<file path="src/rtl/data_mem_arbiter_if.sv">
// Bundle of both cores' data-memory ports, the shared memory port and busy.
// "slave" is the arbiter's view; "master" is the cores-plus-memory side.
interface data_mem_arbiter_if #(
  parameter int unsigned W_DATA = 32,
  parameter int unsigned W_ADDR = 32
);
  logic              c0_req;
  logic              c0_we;
  logic [W_ADDR-1:0] c0_addr;
  logic [W_DATA-1:0] c0_wdata;
  logic [W_DATA-1:0] c0_rdata;
  logic              c0_ready;
  logic              c1_req;
  logic              c1_we;
  logic [W_ADDR-1:0] c1_addr;
  logic [W_DATA-1:0] c1_wdata;
  logic [W_DATA-1:0] c1_rdata;
  logic              c1_ready;
  logic              mem_en;
  logic              mem_we;
  logic [W_ADDR-1:0] mem_addr;
  logic [W_DATA-1:0] mem_wdata;
  logic [W_DATA-1:0] mem_rdata;
  logic              busy;

  modport slave (
    input  c0_req, c0_we, c0_addr, c0_wdata,
    output c0_rdata, c0_ready,
    input  c1_req, c1_we, c1_addr, c1_wdata,
    output c1_rdata, c1_ready,
    output mem_en, mem_we, mem_addr, mem_wdata,
    input  mem_rdata,
    output busy
  );

  modport master (
    output c0_req, c0_we, c0_addr, c0_wdata,
    input  c0_rdata, c0_ready,
    output c1_req, c1_we, c1_addr, c1_wdata,
    input  c1_rdata, c1_ready,
    input  mem_en, mem_we, mem_addr, mem_wdata,
    output mem_rdata,
    input  busy
  );
endinterface

</file>
<file path="src/rtl/data_mem_arbiter.sv">
// Two-core arbiter serialising load/store requests onto one synchronous data memory.
// Define DATA_ARB_ROUND_ROBIN_EN for round-robin tie-breaking; otherwise core 0 has fixed priority.
module data_mem_arbiter #(
  parameter int unsigned W_DATA  = 32,
  parameter int unsigned W_ADDR  = 32,
  parameter int unsigned MEM_LAT = 1
) (
  input  logic              clk,
  input  logic              rst,
  data_mem_arbiter_if.slave bus
);
  localparam logic [1:0] ST_IDLE  = 2'd0;
  localparam logic [1:0] ST_ISSUE = 2'd1;
  localparam logic [1:0] ST_WAIT  = 2'd2;
  localparam logic [2:0] LAT_INIT = 3'(MEM_LAT);

  logic [1:0]        state_r;
  logic [2:0]        cnt_r;
  logic              owner_r;
  logic              last_owner_r;
  logic              busy_r;
  logic              mem_en_r;
  logic              mem_we_r;
  logic [W_ADDR-1:0] mem_addr_r;
  logic [W_DATA-1:0] mem_wdata_r;
  logic [W_DATA-1:0] c0_rdata_r;
  logic [W_DATA-1:0] c1_rdata_r;
  logic              c0_ready_r;
  logic              c1_ready_r;

  logic              any_req_s;
  logic              grant_s;
  logic              grant_we_s;
  logic [W_ADDR-1:0] grant_addr_s;
  logic [W_DATA-1:0] grant_wdata_s;

`ifndef DATA_ARB_ROUND_ROBIN_EN
  logic last_owner_unused_s;
  assign last_owner_unused_s = last_owner_r;
`endif

  // Owner selection and the command fields latched at grant
  always_comb begin
    any_req_s = bus.c0_req | bus.c1_req;
`ifdef DATA_ARB_ROUND_ROBIN_EN
    if (bus.c0_req && bus.c1_req) begin
      grant_s = ~last_owner_r;
    end else begin
      grant_s = bus.c1_req;
    end
`else
    grant_s = ~bus.c0_req;
`endif
    if (grant_s) begin
      grant_we_s    = bus.c1_we;
      grant_addr_s  = bus.c1_addr;
      grant_wdata_s = bus.c1_wdata;
    end else begin
      grant_we_s    = bus.c0_we;
      grant_addr_s  = bus.c0_addr;
      grant_wdata_s = bus.c0_wdata;
    end
  end

  // Transaction FSM, memory port registers and per-core completion outputs
  always_ff @(posedge clk or posedge rst) begin
    if (rst) begin
      state_r      <= ST_IDLE;
      cnt_r        <= 3'd0;
      owner_r      <= 1'b0;
      last_owner_r <= 1'b1;
      busy_r       <= 1'b0;
      mem_en_r     <= 1'b0;
      mem_we_r     <= 1'b0;
      mem_addr_r   <= '0;
      mem_wdata_r  <= '0;
      c0_rdata_r   <= '0;
      c1_rdata_r   <= '0;
      c0_ready_r   <= 1'b0;
      c1_ready_r   <= 1'b0;
    end else begin
      c0_ready_r <= 1'b0;
      c1_ready_r <= 1'b0;
      case (state_r)
        ST_IDLE: begin
          if (any_req_s) begin
            owner_r     <= grant_s;
            mem_en_r    <= 1'b1;
            mem_we_r    <= grant_we_s;
            mem_addr_r  <= grant_addr_s;
            mem_wdata_r <= grant_wdata_s;
            busy_r      <= 1'b1;
            state_r     <= ST_ISSUE;
          end
        end
        ST_ISSUE: begin
          mem_en_r <= 1'b0;
          cnt_r    <= LAT_INIT;
          state_r  <= ST_WAIT;
        end
        ST_WAIT: begin
          cnt_r <= cnt_r - 3'd1;
          // Count 1 is the cycle mem_rdata is valid for this access
          if (cnt_r == 3'd1) begin
            if (!mem_we_r) begin
              if (owner_r) begin
                c1_rdata_r <= bus.mem_rdata;
              end else begin
                c0_rdata_r <= bus.mem_rdata;
              end
            end
            if (owner_r) begin
              c1_ready_r <= 1'b1;
            end else begin
              c0_ready_r <= 1'b1;
            end
            last_owner_r <= owner_r;
            busy_r       <= 1'b0;
            state_r      <= ST_IDLE;
          end
        end
        default: begin
          state_r  <= ST_IDLE;
          cnt_r    <= 3'd0;
          mem_en_r <= 1'b0;
          busy_r   <= 1'b0;
        end
      endcase
    end
  end

  assign bus.mem_en    = mem_en_r;
  assign bus.mem_we    = mem_we_r;
  assign bus.mem_addr  = mem_addr_r;
  assign bus.mem_wdata = mem_wdata_r;
  assign bus.c0_rdata  = c0_rdata_r;
  assign bus.c1_rdata  = c1_rdata_r;
  assign bus.c0_ready  = c0_ready_r;
  assign bus.c1_ready  = c1_ready_r;
  assign bus.busy      = busy_r;
endmodule

</file>
<file path="src/flat_wrapper.sv">
// flat-port wrapper written by rule: the top's interface ports become plain ports
module data_mem_arbiter_flat 
#(
  parameter int unsigned W_DATA  = 32,
  parameter int unsigned W_ADDR  = 32,
  parameter int unsigned MEM_LAT = 1
)
  (clk, rst, bus_c0_req, bus_c0_we, bus_c0_addr, bus_c0_wdata, bus_c0_rdata, bus_c0_ready, bus_c1_req, bus_c1_we, bus_c1_addr, bus_c1_wdata, bus_c1_rdata, bus_c1_ready, bus_mem_en, bus_mem_we, bus_mem_addr, bus_mem_wdata, bus_mem_rdata, bus_busy);
  data_mem_arbiter_if #(.W_DATA(W_DATA), .W_ADDR(W_ADDR)) bus_i ();
  input  logic clk;
  input  logic rst;
  input wire logic [$bits(bus_i.c0_req)-1:0] bus_c0_req;
  input wire logic [$bits(bus_i.c0_we)-1:0] bus_c0_we;
  input wire logic [$bits(bus_i.c0_addr)-1:0] bus_c0_addr;
  input wire logic [$bits(bus_i.c0_wdata)-1:0] bus_c0_wdata;
  output wire logic [$bits(bus_i.c0_rdata)-1:0] bus_c0_rdata;
  output wire logic [$bits(bus_i.c0_ready)-1:0] bus_c0_ready;
  input wire logic [$bits(bus_i.c1_req)-1:0] bus_c1_req;
  input wire logic [$bits(bus_i.c1_we)-1:0] bus_c1_we;
  input wire logic [$bits(bus_i.c1_addr)-1:0] bus_c1_addr;
  input wire logic [$bits(bus_i.c1_wdata)-1:0] bus_c1_wdata;
  output wire logic [$bits(bus_i.c1_rdata)-1:0] bus_c1_rdata;
  output wire logic [$bits(bus_i.c1_ready)-1:0] bus_c1_ready;
  output wire logic [$bits(bus_i.mem_en)-1:0] bus_mem_en;
  output wire logic [$bits(bus_i.mem_we)-1:0] bus_mem_we;
  output wire logic [$bits(bus_i.mem_addr)-1:0] bus_mem_addr;
  output wire logic [$bits(bus_i.mem_wdata)-1:0] bus_mem_wdata;
  input wire logic [$bits(bus_i.mem_rdata)-1:0] bus_mem_rdata;
  output wire logic [$bits(bus_i.busy)-1:0] bus_busy;
  assign bus_i.c0_req = bus_c0_req;
  assign bus_i.c0_we = bus_c0_we;
  assign bus_i.c0_addr = bus_c0_addr;
  assign bus_i.c0_wdata = bus_c0_wdata;
  assign bus_c0_rdata = bus_i.c0_rdata;
  assign bus_c0_ready = bus_i.c0_ready;
  assign bus_i.c1_req = bus_c1_req;
  assign bus_i.c1_we = bus_c1_we;
  assign bus_i.c1_addr = bus_c1_addr;
  assign bus_i.c1_wdata = bus_c1_wdata;
  assign bus_c1_rdata = bus_i.c1_rdata;
  assign bus_c1_ready = bus_i.c1_ready;
  assign bus_mem_en = bus_i.mem_en;
  assign bus_mem_we = bus_i.mem_we;
  assign bus_mem_addr = bus_i.mem_addr;
  assign bus_mem_wdata = bus_i.mem_wdata;
  assign bus_i.mem_rdata = bus_mem_rdata;
  assign bus_busy = bus_i.busy;
  data_mem_arbiter #(.W_DATA(W_DATA), .W_ADDR(W_ADDR), .MEM_LAT(MEM_LAT)) u_core (.clk(clk), .rst(rst), .bus(bus_i));
endmodule
</file>
<file path="config.mk">
export PLATFORM = asap7
export DESIGN_NAME = data_mem_arbiter_flat
export DESIGN_NICKNAME = d
export VERILOG_FILES = /design/src/rtl/data_mem_arbiter_if.sv /design/src/rtl/data_mem_arbiter.sv /design/src/flat_wrapper.sv
export SDC_FILE = /design/constraint.sdc
export NUM_CORES = 1
export LEC_CHECK = 0
export BUFFER_PORTS_ARGS = -buffer_cell BUFx2_ASAP7_75t_R
export CORE_MARGIN = 1
export CORE_UTILIZATION = 51
export CORNER = WC
export CTS_CLUSTER_SIZE = 12
export DETAILED_ROUTE_END_ITERATION = 10
export HOLD_SLACK_MARGIN = 3.0
export PLACE_DENSITY = 0.87
export SLEW_MARGIN = 5
export SYNTH_ARGS = -nofsm -noshare
export SYNTH_HDL_FRONTEND = slang
export SYNTH_SLANG_ARGS = --single-unit
</file>
<file path="constraint.sdc">
# times in ps, capacitances in fF
create_clock -name clk -period 860 [get_ports clk]
set_input_delay 129 -clock clk [delete_from_list [all_inputs] [get_ports clk]]
set_output_delay 129 -clock clk [all_outputs]
set_load 2 [all_outputs]
</file>
==> impl_metrics.toml, run 1 <==
[hold_path]
min_from = "bus_mem_rdata[8]"
hp-class = "primary input to flip-flop"
holdPathStages = 2
hold_end = "u_core.bus.c0_rdata[8]"

[clocking]
clkSlewWorstSetupHoldPaths_ps = 23
root_buffer = "BUFx4"
postCtsSetupBuffers = 0
clock_latency_ps = 122
cts_made_buffers = 17
cts_htree_levels = 4
cts_buffer_depth = 2
cts_sinks = 139
cts.repair.resized = 0
tritoncts = "built"
postCtsHoldBufs = 0

[synth]
syn_area_per_cell_um2 = 0.137
synthTopCellsByArea = "DFFASRHQNx1, INVx1, NAND2x1"
async_flop_share_pct = 100
synth_area_um2 = 102
netlist.area_leader.share_pct = 51.8
synth-simple-area-share_pct = 13.0
synth_comb_area_leader = "compound AO/OA/AOI/OAI gates"
yosysMostFrequentCell = "INVx1"
syn-instance-count = 743
yosysSeqAreaShare_pct = 51.8
yosysWarningCount = 1
synth.largest_area_cell = "DFFASRHQNx1"
ys_types = 22
synth_fa_ha_area_share_pct = 0
synthTopCellsByCount = "INVx1, DFFASRHQNx1, NAND2x1, OA21x2, AOI21x1"
synth-seq-cells = 139
synth_compound_gate_area_share_pct = 22.1
synth_flop_cell = "DFFASRHQNx1"
synth-xor-area-share_pct = 0.315

[worst_setup_path]
reg2reg_depth = 5
r2r-end = "u_core.bus.c0_rdata[23]"
crit_type = "flip-flop to flip-flop"
timing.rr.start = "u_core.state_r[0]"
start_kind = "flip-flop"
critPathRequiredTime_ps = 969
crit_path_max_fanout = 35
critPathSlowestCell = "DFFASRHQNx1"
cp-end-kind = "flip-flop"
cp_slowest_stage_delay_ps = 137
r2r_setup_slack_ps = 300
arrival_ps = 669
path_cells = "INVx3 > OR5x1 > BUFx2 > OR3x2 > OA21x2"

[sta]
worst_pin_slew_ps = 305
period_needed_ps = 560
max_freq_mhz = 1790
hold_viol = 0
rsz0062_at_grt = "false"
max-slew-margin-rel_pct = 4.60
tns_ps = 0
drv_slew = 0
setup_violations = 0
fin_skew_ps = 7.79
post-route-period-util_pct = 65.1

[power_and_ir_drop]
switching_share_pct = 36.8
combPwrFrac_pct = 45.2
power_density_nw_per_um2 = 6200
p_int_mw = 0.526
switching_power_mw = 0.307
p_leak_nw = 1200
peakVddDrop_v = 0.00205
pwr-share-seq_pct = 38.2
clock_power_share_pct = 16.6

[die]
initial_core_util_pct = 51.5
core_area_um2 = 198
rows = 52
boundaryPins = 299
fp.dieW_um = 16.1
dieHeight_um = 16.1
die-area_um2 = 260

[routing]
drt-pass1-iter-count = 4
vias = 8062
viasPerCell = 6.33
wirelength_um = 2430
drt-initial-drc-count = 178
drtAntennaViolNets = 0
post_drt_wl_per_cell_um = 1.91
drc = 0

[finish]
area_growth_pct = 32.2
nets = 1323
drive_above_1_share_pct = 41.1
final_area_um2 = 135
antenna_cells = 0

[global_routing]
track_usage_pct = 11.2
grt-ovfl-total = 0
grt_pass1_vias = 7545
grt_pass1_wl_um = 3770
grt_max_degree = 81

[place]
dpl.hpwl_um = 1820
place.gp.congestion = 0.591
numPortBuffers = 298
dpl_cell_area_um2 = 129

[outcome]
status = "finished, final reports clean"

[flow_run]
maxCapViolations = 0
==> power by group through the flow <==
stage | clock, mW | combinational (mW) | sequential, mW
floorplan | 0 | 0.267 | 0.314
global placement | 0 | 0.371 | 0.320
detailed placement | 0 | 0.375 | 0.321
CTS | 0.139 | 0.376 | 0.319
global route | 0.145 | 0.396 | 0.323
finish | 0.138 | 0.378 | 0.319
==> worst max-delay path by stage <==
stage | start | end | slack [ps] | cells past startpoint
CTS | u_core.state_r[0] | u_core.bus.c0_rdata[23] | 305 | 5
floorplan | rst | u_core.bus.busy | 68 | 1
global route | u_core.state_r[0] | u_core.bus.c0_rdata[18] | 284 | 5
detailed placement | bus_c0_req | u_core.bus.mem_addr[3] | 261 | 6
global placement | bus_c0_req | u_core.bus.mem_addr[3] | 268 | 6
finish | u_core.state_r[0] | u_core.bus.c0_rdata[23] | 300 | 5
==> through the flow <==
step	util, %	setup WS (ps)	std cells	total power, mW	hold WS (ps)
after floorplan	-	68.5	881	0.581	80.7
after global placement	65.4	268	1240	0.690	83.5
after detailed placement	65.4	261	1240	0.696	83.7
after CTS	67.8	305	1271	0.834	37.8
after global routing	68.0	284	1273	0.864	33.5
final	68.0	300	1273	0.835	41.9
==> layout by cell type (no fill, tap or decap), types with 2 or more instances in the layout <==
| cell type | count |
|---|---|
| TIEHIx1 | 139 |
| INVx5 | 4 |
| XNOR2x2 | 2 |
| BUFx2 | 305 |
| AND3x1 | 2 |
| AND2x2 | 2 |
| OR5x1 | 2 |
| BUFx5 | 3 |
| INVx2 | 2 |
| INVx3 | 6 |
| NAND2x1 | 99 |
| OR4x1 | 32 |
| NOR2x1 | 2 |
| AOI21x1 | 66 |
| OA21x2 | 67 |
| DFFASRHQNx1 | 139 |
| BUFx10 | 19 |
| INVx1 | 201 |
| OA211x2 | 65 |
| AO21x1 | 4 |
==> critical path, delay by kind of cell, from the launching register on <==
family	cells	cell delay, ps
buffers and inverters	2	117
DFF	1	137
and+or+nand+nor	2	212
AOI/OAI and AO/OA	1	66
==> state kept, by name, summed over array words and instances (netlist names), 2 cells and up <==
signal                count
u_core.cnt_r              3
u_core.bus.mem_wdata     32
u_core.bus.mem_addr      32
u_core.bus.c0_rdata      32
u_core.state_r            2
u_core.bus.c1_rdata      32
==> cells by family (layout without fill, tap and decap cells) <==
logic type             count (synthesis)  in the layout
other                                  1            139
flip-flops                           139            139
AND/OR/NAND/NOR                      143            143
AO/OA/AOI/OAI                        202            202
buffers and inverters                256            544
XOR/XNOR                               2              2
==> final cells by class <==
cell class | instances | area (um^2)
multi-input cells | 347 | 36.0
inverters | 205 | 9.07
clock inverters | 9 | 0.773
clock buffers | 22 | 3.99
repair buffers | 308 | 22.9
fillers | 994 | 63.3
tie cells | 139 | 6.08
well taps | 104 | 3.03
flip-flops and latches | 139 | 52.7
==> layer usage <==
metal	wire length, um	vias to the layer above	part of all wire, %	global-route usage, %
M1	-	3014	-	-
M2	772	4169	32	23.9
M3	1060	729	44	19.9
M4	471	148	19	8.07
M5	128	2	5.3	4.36
M6	1	0	0.041	0
M7	0	-	0	0
Power figures use the tool's default switching activity.
==> run 2, diff against run 1 <==
- ABC_AREA: default -> 1
- CORE_UTILIZATION: 51 -> 48
- PLACE_DENSITY: 0.87 -> 0.84
- clock period: 860 -> 487 ps (I/O delays scaled with it)
==> run 2 against run 1 <==
Clock power is 88% higher. Setup slack worse by 250 ps. Total power is 97% higher. Sequential power is 62% higher. Largest power group unchanged. Highest routed layer is now M5.
==> impl_metrics.toml, run 2 <==
[sta]
post-route-period-util_pct = 89.5
drv_slew = 0
fin_skew_ps = 9.80
worst_pin_slew_ps = 266
hold_viol = 0
period_needed_ps = 436
tns_ps = 0
setup_violations = 0
max-slew-margin-rel_pct = 16.8
rsz0062_at_grt = "false"
max_freq_mhz = 2300

[worst_setup_path]
reg2reg_depth = 5
cp_slowest_stage_delay_ps = 139
crit_family = "flip-flops"
crit_path_max_fanout = 28
timing.rr.start = "u_core.state_r[0]"
r2r-end = "u_core.bus.mem_wdata[10]"
crit_type = "flip-flop to flip-flop"
cp-end-kind = "flip-flop"
startpoint = "u_core.state_r[0]"
r2r_setup_slack_ps = 51
arrival_ps = 524
cp_num_buf_inv = 2
path_cells = "INVx2 > OR3x1 > BUFx5 > NAND2x1 > OAI21x1"
critPathSlowestCell = "DFFASRHQNx1"
critPathRequiredTime_ps = 575
start_kind = "flip-flop"

[routing]
drt-m2-wl_um = 947
wl_m3_um = 1360
drtAntennaViolNets = 0
drt-initial-drc-count = 249
wirelength_um = 2830
vias = 9632
post_drt_wl_per_cell_um = 1.78
viasPerCell = 6.08
drc = 0
drt-pass1-iter-count = 4
wl_m4_um = 407

[hold_path]
min_from = "bus_c0_wdata[1]"
hp-class = "primary input to flip-flop"
hold_end = "u_core.bus.mem_wdata[1]"
holdPathStages = 4

[synth]
syn_area_per_cell_um2 = 0.134
async_flop_share_pct = 100
synthTopCellsByCount = "INVx1, DFFASRHQNx1, NAND2x1, OAI21x1, NOR2x1"
synth_flop_cell = "DFFASRHQNx1"
yosysMostFrequentCell = "INVx1"
yosysSeqAreaShare_pct = 44.6
synth-simple-area-share_pct = 24.8
ys_types = 23
synth.largest_area_cell = "DFFASRHQNx1"
netlist.area_leader.share_pct = 44.6
synthTopCellsByArea = "DFFASRHQNx1, OAI21x1, NAND2x1"
synth_compound_gate_area_share_pct = 18.4
syn-instance-count = 884
synth-xor-area-share_pct = 0
synth_area_um2 = 118
yosysWarningCount = 1
synth_comb_area_leader = "simple AND/OR/NAND/NOR gates"
synth_fa_ha_area_share_pct = 0
synth-seq-cells = 139

[power_and_ir_drop]
switching_share_pct = 42.8
combPwrFrac_pct = 52.8
peakVddDrop_v = 0.00433
p_leak_nw = 1450
switching_power_mw = 0.705
clock_power_share_pct = 15.8
pwr-share-seq_pct = 31.4
p_total_mw = 1.65
p_int_mw = 0.942
power_density_nw_per_um2 = 10100

[finish]
final_area_um2 = 163
seq_area_um2 = 52.7
antenna_cells = 0
final_cell_mix = "BUFx2, INVx1, DFFASRHQNx1, TIEHIx1, NAND2x1"
nFillCells = 1102
drive_above_1_share_pct = 35.1
final_common_cell = "BUFx2"
nets = 1624
multi_input_area_um2 = 51.2
area_growth_pct = 38.0
postLayoutCoreUtil_pct = 67.7

[clocking]
postCtsSetupBuffers = 0
cts_htree_levels = 4
postCtsHoldBufs = 143
cts.repair.resized = 0
cts_sinks = 139
root_buffer = "BUFx4"
tritoncts = "built"
clock_latency_ps = 124
cts_made_buffers = 17
clkSlewWorstSetupHoldPaths_ps = 25
cts_buffer_depth = 2

[die]
core_area_um2 = 241
dieHeight_um = 17.7
initial_core_util_pct = 49.0
fp.dieW_um = 17.7
boundaryPins = 299
die-area_um2 = 313
rows = 57

[place]
dpl.hpwl_um = 2050
dpl_cell_area_um2 = 147
numPortBuffers = 298
place.gp.congestion = 0.571

[flow_run]
maxCapViolations = 0

[global_routing]
grt_max_degree = 89
track_usage_pct = 11.0
grt-ovfl-total = 0
grt_pass1_wl_um = 4520
grt_pass1_vias = 9340

[outcome]
status = "finished, final reports clean"
==> run 2: final cells by class <==
class,instances,share of cell area [%]
flip-flops and latches,139,32.3
clock inverters,10,0.608
clock buffers,22,2.58
repair buffers,474,21.7
inverters,206,5.62
tie cells,139,3.73
multi-input cells,481,31.4
well taps,114,2.04
==> run 2: worst max path at each step <==
stage	end	cells after the start
after floorplan	u_core.bus.busy	1
after global placement	u_core.bus.mem_wdata[11]	5
after detailed placement	u_core.bus.mem_wdata[7]	5
after CTS	u_core.bus.mem_wdata[7]	5
after global routing	u_core.bus.mem_wdata[15]	5
final	u_core.bus.mem_wdata[10]	5
==> run 2: power by group through the flow <==
stage               logic, mW  registers (mW)  clock network (mW)
CTS                     0.874           0.518               0.262
finish                  0.871           0.517               0.260
global route            0.919           0.524               0.270
detailed placement      0.853           0.524                   0
global placement        0.843           0.520                   0
floorplan               0.646           0.516                   0
==> run 2: cells by family (layout without fill, tap and decap cells) <==
logic type / Yosys count / after routing
AO/OA/AOI/OAI: 204 / 204
AND/OR/NAND/NOR: 277 / 277
other: 1 / 139
buffers and inverters: 263 / 712
flip-flops: 139 / 139
==> run 2: through the flow <==
step           std cells  setup slack [ps]  hold WS (ps)
2_1_floorplan       1022              96.9          79.9
3_3_place_gp        1405              64.2          83.4
4_1_cts             1580              56.3          3.01
5_1_grt             1585              36.9          3.22
6_report            1585              51.3          5.65
3_5_place_dp        1405              59.5          83.4
==> run 2: worst register-to-register path, stage by stage, from the launching register on <==
cell	delay [ps]
DFFASRHQNx1	139
INVx2	35
OR3x1	74
BUFx5	95
NAND2x1	41
OAI21x1	16
==> run 2: layer usage <==
| metal | GRT usage (%) | share of wire (%) | vias up |
|---|---|---|---|
| M1 | - | - | 3684 |
| M2 | 23.3 | 33 | 5111 |
| M3 | 21.3 | 48 | 717 |
| M4 | 6.21 | 14 | 120 |
| M5 | 3.24 | 4.1 | 0 |
| M6 | 0 | 0 | 0 |
| M7 | 0 | 0 | - |
==> run 3, diff against run 2 <==
- CORE_UTILIZATION: 48 -> 49
- CTS_BUF_LIST: default -> BUFx4_ASAP7_75t_R
- PLACE_DENSITY: 0.84 -> 0.86
==> run 3 against run 2 <==
First-iteration DRC count down 25%. Worst hold slack better by 1.7 ps. Routed wire length down 4.1%. Total power down 6.0%. Global-route usage down 0.51 points. Via count down 3.5%. Flip-flop and latch count unchanged. Sequential share of layout area up 1.1 points. Critical endpoint is now u_core.bus.c0_rdata[28]. Largest power group unchanged.
==> impl_metrics.toml, run 3 (synthesis results as in run 2) <==
[routing]
drt-m2-wl_um = 884
wl_m4_um = 453
drc = 0
wl_m3_um = 1260
routed.top_layer = "M5"
vias = 9293
post_drt_wl_per_cell_um = 1.76
drt-initial-drc-count = 187
drt-pass1-iter-count = 4
viasPerCell = 6.04
drtAntennaViolNets = 0
wirelength_um = 2710

[worst_setup_path]
arrival_ps = 525
start_kind = "flip-flop"
critPathRequiredTime_ps = 565
crit_type = "flip-flop to flip-flop"
crit_path_max_fanout = 32
cp-end-kind = "flip-flop"

[place]
dpl.hpwl_um = 2010
numPortBuffers = 298
dp_cells = 1406
place.gp.congestion = 0.565
dpl_cell_area_um2 = 147

[sta]
max-slew-margin-rel_pct = 18.6
post-route-period-util_pct = 91.8
tns_ps = 0
drv_slew = 0
period_needed_ps = 447
rsz0062_at_grt = "false"
worst_pin_slew_ps = 261
setup_violations = 0
max_freq_mhz = 2240
holdWs_ps = 7.34
hold_viol = 0
fin_skew_ps = 7.79

[clocking]
clock_latency_ps = 109
clkSlewWorstSetupHoldPaths_ps = 39
postCtsSetupBuffers = 0
root_buffer = "BUFx4"
cts_htree_levels = 4
cts_sinks = 139
cts_made_buffers = 17
tritoncts = "built"
cts.repair.resized = 0
cts_buffer_depth = 2

[outcome]
status = "finished, final reports clean"

[finish]
drive_above_1_share_pct = 33.0
final_common_cell = "BUFx2"
nets = 1577
antenna_cells = 0
layout.cells.non_filler = 1538
final_area_um2 = 158
area_growth_pct = 33.6
postLayoutCoreUtil_pct = 66.2
final_cell_mix = "BUFx2, INVx1, DFFASRHQNx1, TIEHIx1, NAND2x1"

[die]
boundaryPins = 299
rows = 57
core_area_um2 = 239
initial_core_util_pct = 49.6
fp.dieW_um = 17.5
die-area_um2 = 307
dieHeight_um = 17.5

[power_and_ir_drop]
switching_share_pct = 44.9
p_int_mw = 0.851
peakVddDrop_v = 0.00400
clock_power_share_pct = 11.0
power_density_nw_per_um2 = 9810
pwr-share-seq_pct = 33.1
p_leak_nw = 1360
switching_power_mw = 0.696
combPwrFrac_pct = 55.9

[hold_path]
hp-class = "primary input to flip-flop"

[flow_run]
maxCapViolations = 0

[global_routing]
grt_pass1_vias = 8538
grt-ovfl-total = 0
grt_pass1_wl_um = 4160
track_usage_pct = 10.4
grt_max_degree = 81
==> run 3: path summary, 6_finish.rpt <==
check                                   from                      end  slack, ps  cells after the start
max                        u_core.state_r[1]  u_core.bus.c0_rdata[28]         40                      8
min                          bus_c0_addr[21]  u_core.bus.mem_addr[21]          7                      4
max reg2reg                u_core.state_r[1]  u_core.bus.c0_rdata[28]         40                      8
min reg2reg                  u_core.bus.busy          u_core.bus.busy         84                      1
max in group asynchronous                rst  u_core.bus.mem_wdata[6]        289                      4
min in group asynchronous                rst  u_core.bus.c1_rdata[30]         30                      3
==> run 3: power groups by stage <==
stage	combinational (mW)	sequential, mW	clock [mW]
after floorplan	0.646	0.516	0
after detailed placement	0.853	0.522	0
final	0.865	0.513	0.170
after global routing	0.912	0.519	0.179
after global placement	0.843	0.519	0
after CTS	0.862	0.514	0.171
==> run 3: repair_timing <==
action,in CTS,in global routing
endpoints found under the hold margin,77,38
endpoints found under the setup margin,0,0
hold buffers,47,53
==> run 3: critical path, stage by stage (launching register included) <==
cell and delay [ps]:
DFFASRHQNx1 121, INVx2 22, BUFx2 48, NAND2x2 34, NOR2x1 24, NAND2x1 19, BUFx5 74, OAI21x1 31
NAND2x1 25
==> run 3: per-layer routing <==
metal	track usage, %	up-vias
M5	2.95	0
M4	6.74	127
M1	-	3590
M2	22.7	4878
M6	0	0
M3	19.4	698
M7	0	-
==> run 3: layout make-up <==
cell class,instances,area [um^2]
timing repair buffer,427,32.2
sequential,139,52.7
clock inverter,13,1.36
tie,139,6.08
clock buffer,19,1.94
fill,1118,80.7
multi-input combinational,481,51.2
inverter,206,9.14
tap,114,3.32
==> run 3: through the flow <==
step / total power [mW] / setup WS (ps)
floorplan: 1.16 / 96.9
global placement: 1.36 / 55.3
detailed placement: 1.38 / 51.8
CTS: 1.55 / 47.8
global route: 1.61 / 26.1
finish: 1.55 / 40.0
